[src/rtl/jtpang_tilemap_if.sv]
// Memory-side bus of the tile layer: map RAM scan port plus SDRAM-style ROM request port.
interface jtpang_tilemap_if #(
  parameter int unsigned CW   = 12,
  parameter int unsigned PW   = 7,
  parameter int unsigned ROMW = 18
);
  logic [10:0]        scan_addr;
  logic [CW+PW+1:0]   scan_data;
  logic [ROMW-1:0]    rom_addr;
  logic               rom_cs;
  logic               rom_ok;
  logic [31:0]        rom_data;

  modport master (
    output scan_addr, rom_addr, rom_cs,
    input  scan_data, rom_ok, rom_data
  );

  modport slave (
    input  scan_addr, rom_addr, rom_cs,
    output scan_data, rom_ok, rom_data
  );
endinterface

[src/rtl/jtpang_tilemap.sv]
// Scrolling 4bpp tile layer: map scan, one ROM row fetch per tile, per-pixel shifter.
// Fetch runs one tile ahead; a boundary reached before the fetch ends blanks that tile.
module jtpang_tilemap #(
  parameter int unsigned CW   = 12,
  parameter int unsigned PW   = 7,
  parameter int unsigned ROMW = 18
) (
  input  logic             clk,
  input  logic             rst_n,
  input  logic             pxl_cen,
  input  logic [8:0]       h,
  input  logic [7:0]       v,
  input  logic             flip,
  input  logic [8:0]       hscr,
  input  logic [7:0]       vscr,
  jtpang_tilemap_if.master mem,
  output logic [PW+3:0]    pxl,
  output logic             miss
);

  typedef enum logic [1:0] {IDLE, MAP, ROM, DONE} state_t;

  state_t          st, st_nx;
  logic            bnd_c;
  logic [8:0]      sx_c;
  logic [7:0]      sy_c;
  logic [CW-1:0]   map_code_c;
  logic [PW-1:0]   map_pal_c;
  logic            map_hf_c, map_vf_c;
  logic            fetch_c, map_cap_c, rom_cap_c, load_c, blank_c, miss_c;
  logic [PW-1:0]   blank_pal_c;
  logic [3:0]      head_c;
  logic [31:0]     adv_c;

  logic [2:0]      row;
  logic            flip_q;
  logic [PW-1:0]   nxt_pal;
  logic            nxt_hf;
  logic [31:0]     nxt_data;
  logic [31:0]     shift;
  logic [PW-1:0]   cur_pal;
  logic            cur_hf;

  assign bnd_c = pxl_cen && (3'(h[2:0] + hscr[2:0]) == 3'd7);
  assign sx_c  = 9'(h + hscr + 9'd8) ^ {9{flip}};
  assign sy_c  = 8'(v + vscr) ^ {8{flip}};

  assign map_code_c = mem.scan_data[CW-1:0];
  assign map_pal_c  = mem.scan_data[CW+PW-1:CW];
  assign map_hf_c   = mem.scan_data[CW+PW];
  assign map_vf_c   = mem.scan_data[CW+PW+1];

  // A late tile in MAP has not been captured yet, so its palette comes straight from the map
  assign blank_pal_c = (st == MAP) ? map_pal_c : nxt_pal;

  // Planes live one per byte; the head is bit 0 (or bit 7 when mirrored) of every byte
  assign head_c = cur_hf ? {shift[31], shift[23], shift[15], shift[7]}
                         : {shift[24], shift[16], shift[8],  shift[0]};
  assign adv_c  = cur_hf ? ((shift << 1) & 32'hFEFE_FEFE)
                         : ((shift >> 1) & 32'h7F7F_7F7F);

  always_ff @(posedge clk) begin
    if (!rst_n) st <= IDLE;
    else        st <= st_nx;
  end

  always_comb begin
    st_nx     = st;
    fetch_c   = 1'b0;
    map_cap_c = 1'b0;
    rom_cap_c = 1'b0;
    load_c    = 1'b0;
    blank_c   = 1'b0;
    miss_c    = 1'b0;
    case (st)
      IDLE: if (bnd_c) begin
        fetch_c = 1'b1;
        st_nx   = MAP;
      end
      MAP, ROM: if (bnd_c) begin
        miss_c  = 1'b1;
        load_c  = 1'b1;
        blank_c = 1'b1;
        fetch_c = 1'b1;
        st_nx   = MAP;
      end else if (st == MAP) begin
        map_cap_c = 1'b1;
        st_nx     = ROM;
      end else if (mem.rom_ok) begin
        rom_cap_c = 1'b1;
        st_nx     = DONE;
      end
      DONE: if (bnd_c) begin
        load_c  = 1'b1;
        fetch_c = 1'b1;
        st_nx   = MAP;
      end
      default: st_nx = IDLE;
    endcase
  end

  always_ff @(posedge clk) begin
    if (!rst_n) begin
      mem.scan_addr <= '0;
      mem.rom_addr  <= '0;
      mem.rom_cs    <= 1'b0;
      miss          <= 1'b0;
      pxl           <= '0;
      row           <= '0;
      flip_q        <= 1'b0;
      nxt_pal       <= '0;
      nxt_hf        <= 1'b0;
      nxt_data      <= '0;
      shift         <= '0;
      cur_pal       <= '0;
      cur_hf        <= 1'b0;
    end else begin
      miss       <= miss_c;
      mem.rom_cs <= (st_nx == ROM);
      if (fetch_c) begin
        mem.scan_addr <= {sy_c[7:3], sx_c[8:3]};
        row           <= sy_c[2:0];
        flip_q        <= flip;
      end
      if (map_cap_c) begin
        nxt_pal      <= map_pal_c;
        nxt_hf       <= map_hf_c ^ flip_q;
        mem.rom_addr <= ROMW'({map_code_c, row ^ {3{map_vf_c ^ flip_q}}});
      end
      if (rom_cap_c) nxt_data <= mem.rom_data;
      if (pxl_cen) pxl <= {cur_pal, head_c};
      if (load_c) begin
        shift   <= blank_c ? 32'd0 : nxt_data;
        cur_pal <= blank_c ? blank_pal_c : nxt_pal;
        cur_hf  <= nxt_hf;
      end else if (pxl_cen) begin
        shift <= adv_c;
      end
    end
  end

endmodule
[src/flat_wrapper.sv]
// flat-port wrapper written by rule: the top's interface ports become plain ports
module jtpang_tilemap_flat 
#(
  parameter int unsigned CW   = 12,
  parameter int unsigned PW   = 7,
  parameter int unsigned ROMW = 18
)
  (clk, rst_n, pxl_cen, h, v, flip, hscr, vscr, pxl, miss, mem_scan_addr, mem_rom_addr, mem_rom_cs, mem_scan_data, mem_rom_ok, mem_rom_data);
  jtpang_tilemap_if #(.CW(CW), .PW(PW), .ROMW(ROMW)) mem_i ();
  input  logic clk;
  input  logic rst_n;
  input  logic pxl_cen;
  input  logic [8:0] h;
  input  logic [7:0] v;
  input  logic flip;
  input  logic [8:0] hscr;
  input  logic [7:0] vscr;
  output logic [PW+3:0] pxl;
  output logic miss;
  output wire logic [$bits(mem_i.scan_addr)-1:0] mem_scan_addr;
  output wire logic [$bits(mem_i.rom_addr)-1:0] mem_rom_addr;
  output wire logic [$bits(mem_i.rom_cs)-1:0] mem_rom_cs;
  input wire logic [$bits(mem_i.scan_data)-1:0] mem_scan_data;
  input wire logic [$bits(mem_i.rom_ok)-1:0] mem_rom_ok;
  input wire logic [$bits(mem_i.rom_data)-1:0] mem_rom_data;
  assign mem_scan_addr = mem_i.scan_addr;
  assign mem_rom_addr = mem_i.rom_addr;
  assign mem_rom_cs = mem_i.rom_cs;
  assign mem_i.scan_data = mem_scan_data;
  assign mem_i.rom_ok = mem_rom_ok;
  assign mem_i.rom_data = mem_rom_data;
  jtpang_tilemap #(.CW(CW), .PW(PW), .ROMW(ROMW)) u_core (.clk(clk), .rst_n(rst_n), .pxl_cen(pxl_cen), .h(h), .v(v), .flip(flip), .hscr(hscr), .vscr(vscr), .mem(mem_i), .pxl(pxl), .miss(miss));
endmodule
[config.mk]
export PLATFORM = ihp-sg13g2
export DESIGN_NAME = jtpang_tilemap_flat
export DESIGN_NICKNAME = d
export VERILOG_FILES = /design/src/rtl/jtpang_tilemap_if.sv /design/src/rtl/jtpang_tilemap.sv /design/src/flat_wrapper.sv
export SDC_FILE = /design/constraint.sdc
export NUM_CORES = 1
export LEC_CHECK = 0
export ABC_AREA = 1
export BUFFER_PORTS_ARGS = -buffer_cell sg13g2_buf_2
export CAP_MARGIN = 25
export CORE_MARGIN = 25
export CORE_UTILIZATION = 40
export CTS_CLUSTER_DIAMETER = 60
export DETAILED_ROUTE_END_ITERATION = 10
export PLACE_DENSITY = 0.72
export SLEW_MARGIN = 20
export SYNTH_ARGS = -nofsm -noshare
export SYNTH_HDL_FRONTEND = slang
export SYNTH_SLANG_ARGS = --single-unit
[constraint.sdc]
create_clock -name clk -period 2.2 [get_ports clk]
set_clock_uncertainty 0.2 [all_clocks]
set_input_delay 0.44 -clock clk [delete_from_list [all_inputs] [get_ports clk]]
set_output_delay 0.44 -clock clk [all_outputs]
set_load 0.05 [all_outputs]
==> impl_metrics.ini, run 1 <==
[status]
status = finished with violations
violations = fanout limit

[synthesis]
ys_top_cells_by_area = dfrbpq_1 (53%), a21oi_1 (10%), o21ai_1 (8.1%)
synth_top_area_cell = dfrbpq_1
synth_warnings = 1
synth.avg_cell_area_um2 = 16.5
syn-cell-area_mm2 = 0.0116
synth.distinct_cells = 32
ys_seq_area_share_pct = 52.9
syn_inst = 703
ys_seq_elements = 125
synth_top_area_share_pct = 52.9

[floorplanning]
num_io_pins = 134
die_h_um = 220
die_w_um = 220
start_util_pct = 41.1
die_area_mm2 = 0.0485
rows = 44
core_mm2 = 0.0282
taps = 0

[critical_path]
critical_path.max_stage_delay_ns = 0.21
critPathTopFamily = simple AND/OR/NAND/NOR gates
crit_buf_inv = 3
path_cells = buf_2 -> or2_1 -> nand2_1 -> nor3_2 -> nand2_2 -> nor2_2 -> buf_2 -> buf_1 -> a22oi_1 -> a21oi_1
r2r_slack_ns = 0.80
r2r-start = u_core.st[0]
crit_path_start_kind = primary input
slowest_stage = nor2_2
cp_common_cell = buf_2
cp_max_fo = 8
worstSetupPathType = in2reg
end_kind = register
arrival_ns = 1.64
r2r-end = u_core.mem.rom_addr[11]
cp-startpoint = h[1]
rr_worst_depth = 7
worstPathRequired_ns = 2.24

[power_and_ir_drop]
p_leak_nw = 907
p_per_area_mw_per_mm2 = 440
comb_power_share_pct = 7.3
swShare_pct = 17.6
clkPwrFrac_pct = 44.5
seq_power_share_pct = 48.2
p_total_mw = 6.75
p_switching_mw = 1.19
vdd_drop_max_uv = 5400
internal_power_mw = 5.56

[detailed_routing]
avgRoutedWirePerCell_um = 22.8
first_iter_violations = 178
routed_wl_mm = 23.5
drc = 0
via_count = 5491
drtPass1Iterations = 4
ant_nets = 0
vias_per_cell = 5.33

[place]
gp_congestion = 0.563
pre_cts_slack_ns = 0.254
dpl.hpwl_mm = 18.3
dp.cells = 979
port_buffers = 130

[clocking]
cts.sinks = 125
postCtsHoldBufs = 0
cts_root_buf = buf_8
clk_latency_ns = 0.37
cts.clk_slew.worst_paths_ns = 0.02
numCtsBuffers = 49
cts_tree = built
cts_setup_buffers = 0
clk_path_buf_depth = 3
cts_resized = 0
htreeDepth = 5

[sta]
slew_headroom_pct = 91.6
fin_crit_ns = 1.60
tightestPinTransition_ns = 0.210
finalCritPeriodShare_pct = 72.7
setup_slack_ns = 0.602
drv_fanout = 1
finalHoldViolations = 0
setup_viol = 0
drv_slew = 0
fin_tns_setup_ns = 0
max_clock_freq_ghz = 0.626
rsz0062_at_grt = false

[finish]
final_nets = 1122
syn_to_final_growth_pct = 32.3
finalNonFillerCells = 1031
antenna_cells = 0
fill_cells = 1545
drive_gt1_share_pct = 21.0
utilization_pct = 54.4

[run]
drv_cap = 0

[worst_hold_path]
hold_depth = 2
hp-start = pxl_cen
worstHoldEndpoint = u_core.shift[29]
hp-class = in2reg

[grt]
grt_pass1_vias = 5753
antenna_found_initial = 0
grtUsageTotal_pct = 6.49
grt_start_max_net_pins = 17
grt-ovfl-total = 0
grt_pass1_wl_mm = 36.2
[kinds of logic (layout without fill, tap and decap cells)]
| kind of cell | Yosys count | count (layout) | share of synthesized area, % |
|---|---|---|---|
| multiplexers | 24 | 24 | 3.76 |
| XOR/XNOR | 36 | 36 | 4.51 |
| AO/OA/AOI/OAI | 278 | 278 | 22.7 |
| buffers and inverters | 128 | 330 | 7.52 |
| AND/OR/NAND/NOR | 110 | 110 | 8.46 |
| flip-flops | 125 | 125 | 52.9 |
| other | 2 | 128 | 0.125 |
[worst register-to-register path, stage by stage, from the launching register on]
cell and delay, ns:
dfrbpq_1 0.21, inv_1 0.08, nor2_1 0.12, nand2_1 0.15
buf_1 0.19, buf_1 0.17, o21ai_1 0.12, a21oi_1 0.05
[per-stage QoR]
stage	hold slack (ns)	area, um2
after floorplan	0.0661	12500
after global placement	0.0762	13800
after detailed placement	0.0776	13800
after global routing	0.0444	15300
after CTS	0.0535	15300
final	0.0737	15300
[area by class of cell]
cell class                      instances  area [um2]  share of cell area (%)
Clock buffer                           49        1500                    9.82
Clock inverter                          3        16.3                   0.107
Inverter                               72         403                    2.63
Multi-Input combinational cell        448        4570                    29.8
Sequential cell                       125        6120                    40.0
Tie cell                              128         929                    6.06
Timing Repair Buffer                  206        1780                    11.6
[worst max path at each step]
stage	endpoint	slack [ns]	cells after the start
final	u_core.shift[18]	0.60	10
after global routing	u_core.shift[20]	0.52	11
after CTS	u_core.shift[18]	0.63	10
after detailed placement	u_core.shift[18]	0.25	10
after global placement	u_core.nxt_data[21]	0.28	10
after floorplan	u_core.nxt_data[10]	0.62	9
[cells in the mapped netlist (all sizes together)]
cell / instances
a21o: 1
a21oi: 134
a221oi: 7
a22oi: 33
and2: 1
and3: 1
buf: 56
dfrbpq: 125
inv: 72
mux2: 24
nand2: 59
nand2b: 14
nand3: 14
nand3b: 1
nand4: 1
nor2: 12
nor2b: 3
nor3: 2
o21ai: 103
or2: 2
tiehi: 1
tielo: 1
xnor2: 16
xor2: 20
[metal layers]
metal | routed length (um) | vias to the layer above | track usage, %
Metal5 | 0 | - | 0
Metal4 | 281 | 0 | 0
Metal3 | 10800 | 59 | 11.0
Metal2 | 12400 | 2400 | 15.4
Metal1 | - | 3032 | -
[state kept, by name, summed over array words and instances, names as in the netlist, 3 cells and up]
signal and flops:
u_core.nxt_data 32, u_core.shift 32, u_core.mem.scan_addr 11, u_core.pxl 11
u_core.cur_pal 7, u_core.row 3, u_core.nxt_pal 7, u_core.mem.rom_addr 15
[cell usage in the layout, fill, tap and decap left out, types with 7 or more instances in the layout]
master | synthesis | routed
dfrbpq_1 | 125 | 125
nand2b_1 | 14 | 14
buf_2 | 14 | 134
xor2_1 | 20 | 20
a21oi_1 | 133 | 133
tiehi | 1 | 125
a22oi_1 | 33 | 33
buf_8 | 0 | 34
buf_1 | 37 | 68
inv_1 | 70 | 73
nor2_1 | 9 | 9
o21ai_1 | 103 | 103
a221oi_1 | 7 | 7
buf_16 | 0 | 16
nand2_1 | 38 | 38
nand3_1 | 14 | 14
nand2_2 | 21 | 21
xnor2_1 | 16 | 16
mux2_1 | 24 | 24
[power groups by stage]
| stage | Sequential (mW) | Clock, mW | Combinational, mW |
|---|---|---|---|
| floorplan | 3.32 | 0 | 0.280 |
| global placement | 3.27 | 0 | 0.482 |
| detailed placement | 3.27 | 0 | 0.490 |
| CTS | 3.25 | 3.04 | 0.493 |
| global route | 3.26 | 3.16 | 0.546 |
| finish | 3.25 | 3.00 | 0.494 |
Power figures use the tool's default switching activity.
==> run 2, diff against run 1 <==
--- a/config.mk
+++ b/config.mk
@@ -5,14 +5,14 @@
 export SDC_FILE = /design/constraint.sdc
 export NUM_CORES = 1
 export LEC_CHECK = 0
-export ABC_AREA = 1
+export ABC_AREA = 0
 export BUFFER_PORTS_ARGS = -buffer_cell sg13g2_buf_2
 export CAP_MARGIN = 25
 export CORE_MARGIN = 25
 export CORE_UTILIZATION = 40
 export CTS_CLUSTER_DIAMETER = 60
 export DETAILED_ROUTE_END_ITERATION = 10
-export PLACE_DENSITY = 0.72
+export PLACE_DENSITY = 0.71
 export SLEW_MARGIN = 20
 export SYNTH_ARGS = -nofsm -noshare
 export SYNTH_HDL_FRONTEND = slang
==> constraint.sdc (replaced) <==
create_clock -name clk -period 1.6 [get_ports clk]
set_clock_uncertainty 0.2 [all_clocks]
set_input_delay 0.32 -clock clk [delete_from_list [all_inputs] [get_ports clk]]
set_output_delay 0.32 -clock clk [all_outputs]
set_load 0.05 [all_outputs]
==> run 2 against run 1 <==
  * The flow still finishes with violations (fanout limit)
  * Count of clock-buffer cells in the layout did not move
  * Via count rose by 6.3%
  * Wire length grew 10%
  * Power increased by 37%
  * Setup slack got worse by 0.47 ns
  * Non-clock buffer count grew 80
  * Sequential power is 35% higher
  * Area after synthesis grew 7.2%
  * First-iteration DRC count increased by 28%
  * Register-to-register slack got worse by 0.54 ns
  * Global-route usage rose by 0.33 points
  * Final cell count rose by 12%
  * Critical endpoint is now u_core.nxt_data[12]
  * Largest cell class unchanged
==> impl_metrics.ini, run 2 <==
[status]
status = finished with violations
violations = fanout limit

[finish]
syn_to_final_growth_pct = 39.5
final_nets = 1241
final_cell_mix = buf_2 (145), dfrbpq_1 (125), tiehi (125), nand2_1 (97), buf_1 (80)
top_regs = u_core.nxt_data: 32 flops, u_core.shift: 32 flops, u_core.mem.rom_addr: 15 flops
drive_gt1_share_pct = 19.8
stdcell_area_mm2 = 0.0173
finalNonFillerCells = 1150
final_common_cell = buf_2
antenna_cells = 0

[critical_path]
r2r-start = u_core.st[0]
end_kind = register
r2r-end = u_core.mem.rom_addr[11]
crit_buf_inv = 5
worstSetupPathType = in2reg
endpoint = u_core.nxt_data[12]
cp_num_cells = 9
cp_common_cell = nand2_1
critical_path.max_stage_delay_ns = 0.37
cp-startpoint = mem_rom_ok
crit_path_start_kind = primary input
slowest_stage = dlygate4sd3_1
critPathTopFamily = buffers and inverters
path_cells = dlygate4sd3_1 -> buf_2 -> nand2_1 -> nor3_1 -> buf_4 -> buf_8 -> buf_1 -> nand2_1 -> a21oi_1
worstPathRequired_ns = 1.64
rr_worst_depth = 6
r2r_slack_ns = 0.26
arrival_ns = 1.51
cp_max_fo = 8

[worst_hold_path]
hp-start = mem_scan_data[11]
hold_depth = 3
hp-class = in2reg

[floorplanning]
die_area_mm2 = 0.0511
core_mm2 = 0.0305
num_io_pins = 134
die_w_um = 226
rows = 46
start_util_pct = 40.7
taps = 0
die_h_um = 226

[place]
port_buffers = 130
gp_congestion = 0.537
dp.cells = 1063
dpl.hpwl_mm = 20.3
pre_cts_slack_ns = -0.143
place_area_mm2 = 0.0152

[grt]
grtUsageTotal_pct = 6.82
grt_start_max_net_pins = 17
antenna_found_initial = 0
grt_pass1_vias = 6130
grt_pass1_wl_mm = 40.6
grt-ovfl-total = 0

[synthesis]
synth_commonest_cells = dfrbpq_1 (125), nand2_1 (97), a21oi_1 (76)
synth.distinct_cells = 36
synth_flop_cell = dfrbpq_1
synth_warnings = 1
synth_top_area_share_pct = 49.4
ys_seq_elements = 125
synth_top_area_cell = dfrbpq_1
synth.avg_cell_area_um2 = 16.5
yosysMostFrequentCell = dfrbpq_1
syn_inst = 751
ys_seq_area_share_pct = 49.4
syn-cell-area_mm2 = 0.0124
ys_top_cells_by_area = dfrbpq_1 (49%), mux2_1 (7.9%), nand2_1 (5.7%)

[clocking]
clk_latency_ns = 0.36
cts_tree = built
cts.sinks = 125
cts_setup_buffers = 0
cts_resized = 0
cts.clk_slew.worst_paths_ns = 0.02
clk_path_buf_depth = 3
numCtsBuffers = 49
cts_root_buf = buf_8
htreeDepth = 5

[sta]
setup_viol = 0
finalCritPeriodShare_pct = 91.8
fin_tns_setup_ns = 0
finalHoldViolations = 0
slew_headroom_pct = 89.0
drv_fanout = 1
rsz0062_at_grt = false
fin_crit_ns = 1.47
tightestPinTransition_ns = 0.277
drv_slew = 0
max_clock_freq_ghz = 0.681
setup_slack_ns = 0.132

[detailed_routing]
routed_wl_mm = 25.9
ant_nets = 0
first_iter_violations = 228
drtPass1Iterations = 4
drc = 0
vias_per_cell = 5.08
avgRoutedWirePerCell_um = 22.5
via_count = 5837

[power_and_ir_drop]
p_leak_nw = 948
p_total_mw = 9.25
vdd_drop_max_uv = 9770
p_per_area_mw_per_mm2 = 535

[run]
drv_cap = 0
## run 2: what timing repair did
item                                   CTS  global route
endpoints found under the hold margin   37             0
setup endpoints to repair                0             0
hold buffers                            35             0
## run 2: tightest hold or removal path, delay by kind of cell
family / cells / cell delay (ns)
buf+inv: 1 / 0.06
mux: 1 / 0.10
simple gates: 1 / 0.07
## run 2: worst min path at each step
stage                               to  slack [ns]
3_5_place_dp   u_core.mem.scan_addr[8]        0.08
2_1_floorplan        u_core.cur_pal[0]        0.07
5_1_grt         u_core.mem.rom_addr[3]       0.001
3_3_place_gp         u_core.cur_pal[6]        0.08
6_report       u_core.mem.rom_addr[14]        0.02
4_1_cts        u_core.mem.rom_addr[14]       0.005
## run 2: cells by family after synthesis
logic type      share of synthesized area (%)
other cells                             0.117
flops                                    49.4
mux                                      7.90
compound gates                           12.6
simple gates                             19.5
xor+xnor                                 5.62
buf+inv                                  4.86
## run 2: metal layers
metal | global-route usage [%] | vias to the layer above | wire length, um
Metal1 | - | 3308 | -
Metal2 | 18.1 | 2472 | 15200
Metal3 | 10.1 | 57 | 10300
Metal4 | 0 | 0 | 391
Metal5 | 0 | - | 0
## run 2: stage by stage
step,hold slack [ns],utilization [%]
6_report,0.0234,56.8
5_1_grt,0.00130,56.8
4_1_cts,0.00468,56.8
3_5_place_dp,0.0802,49.9
3_3_place_gp,0.0790,49.9
2_1_floorplan,0.0733,-
## run 2: layout make-up
class / count / area, um2
clock inverters: 3 / 16.3
tie cells: 128 / 929
repair buffers: 286 / 3050
flip-flops and latches: 125 / 6120
fillers: 1634 / 13200
clock buffers: 49 / 1500
multi-input cells: 555 / 5660
inverters: 4 / 21.8
## run 2: where the power goes
| part | total [mW] | switching (mW) | internal (mW) |
|---|---|---|---|
| Sequential | 4.40 | 0.0432 | 4.35 |
| Combinational | 0.728 | 0.369 | 0.359 |
| Clock | 4.13 | 1.16 | 2.96 |
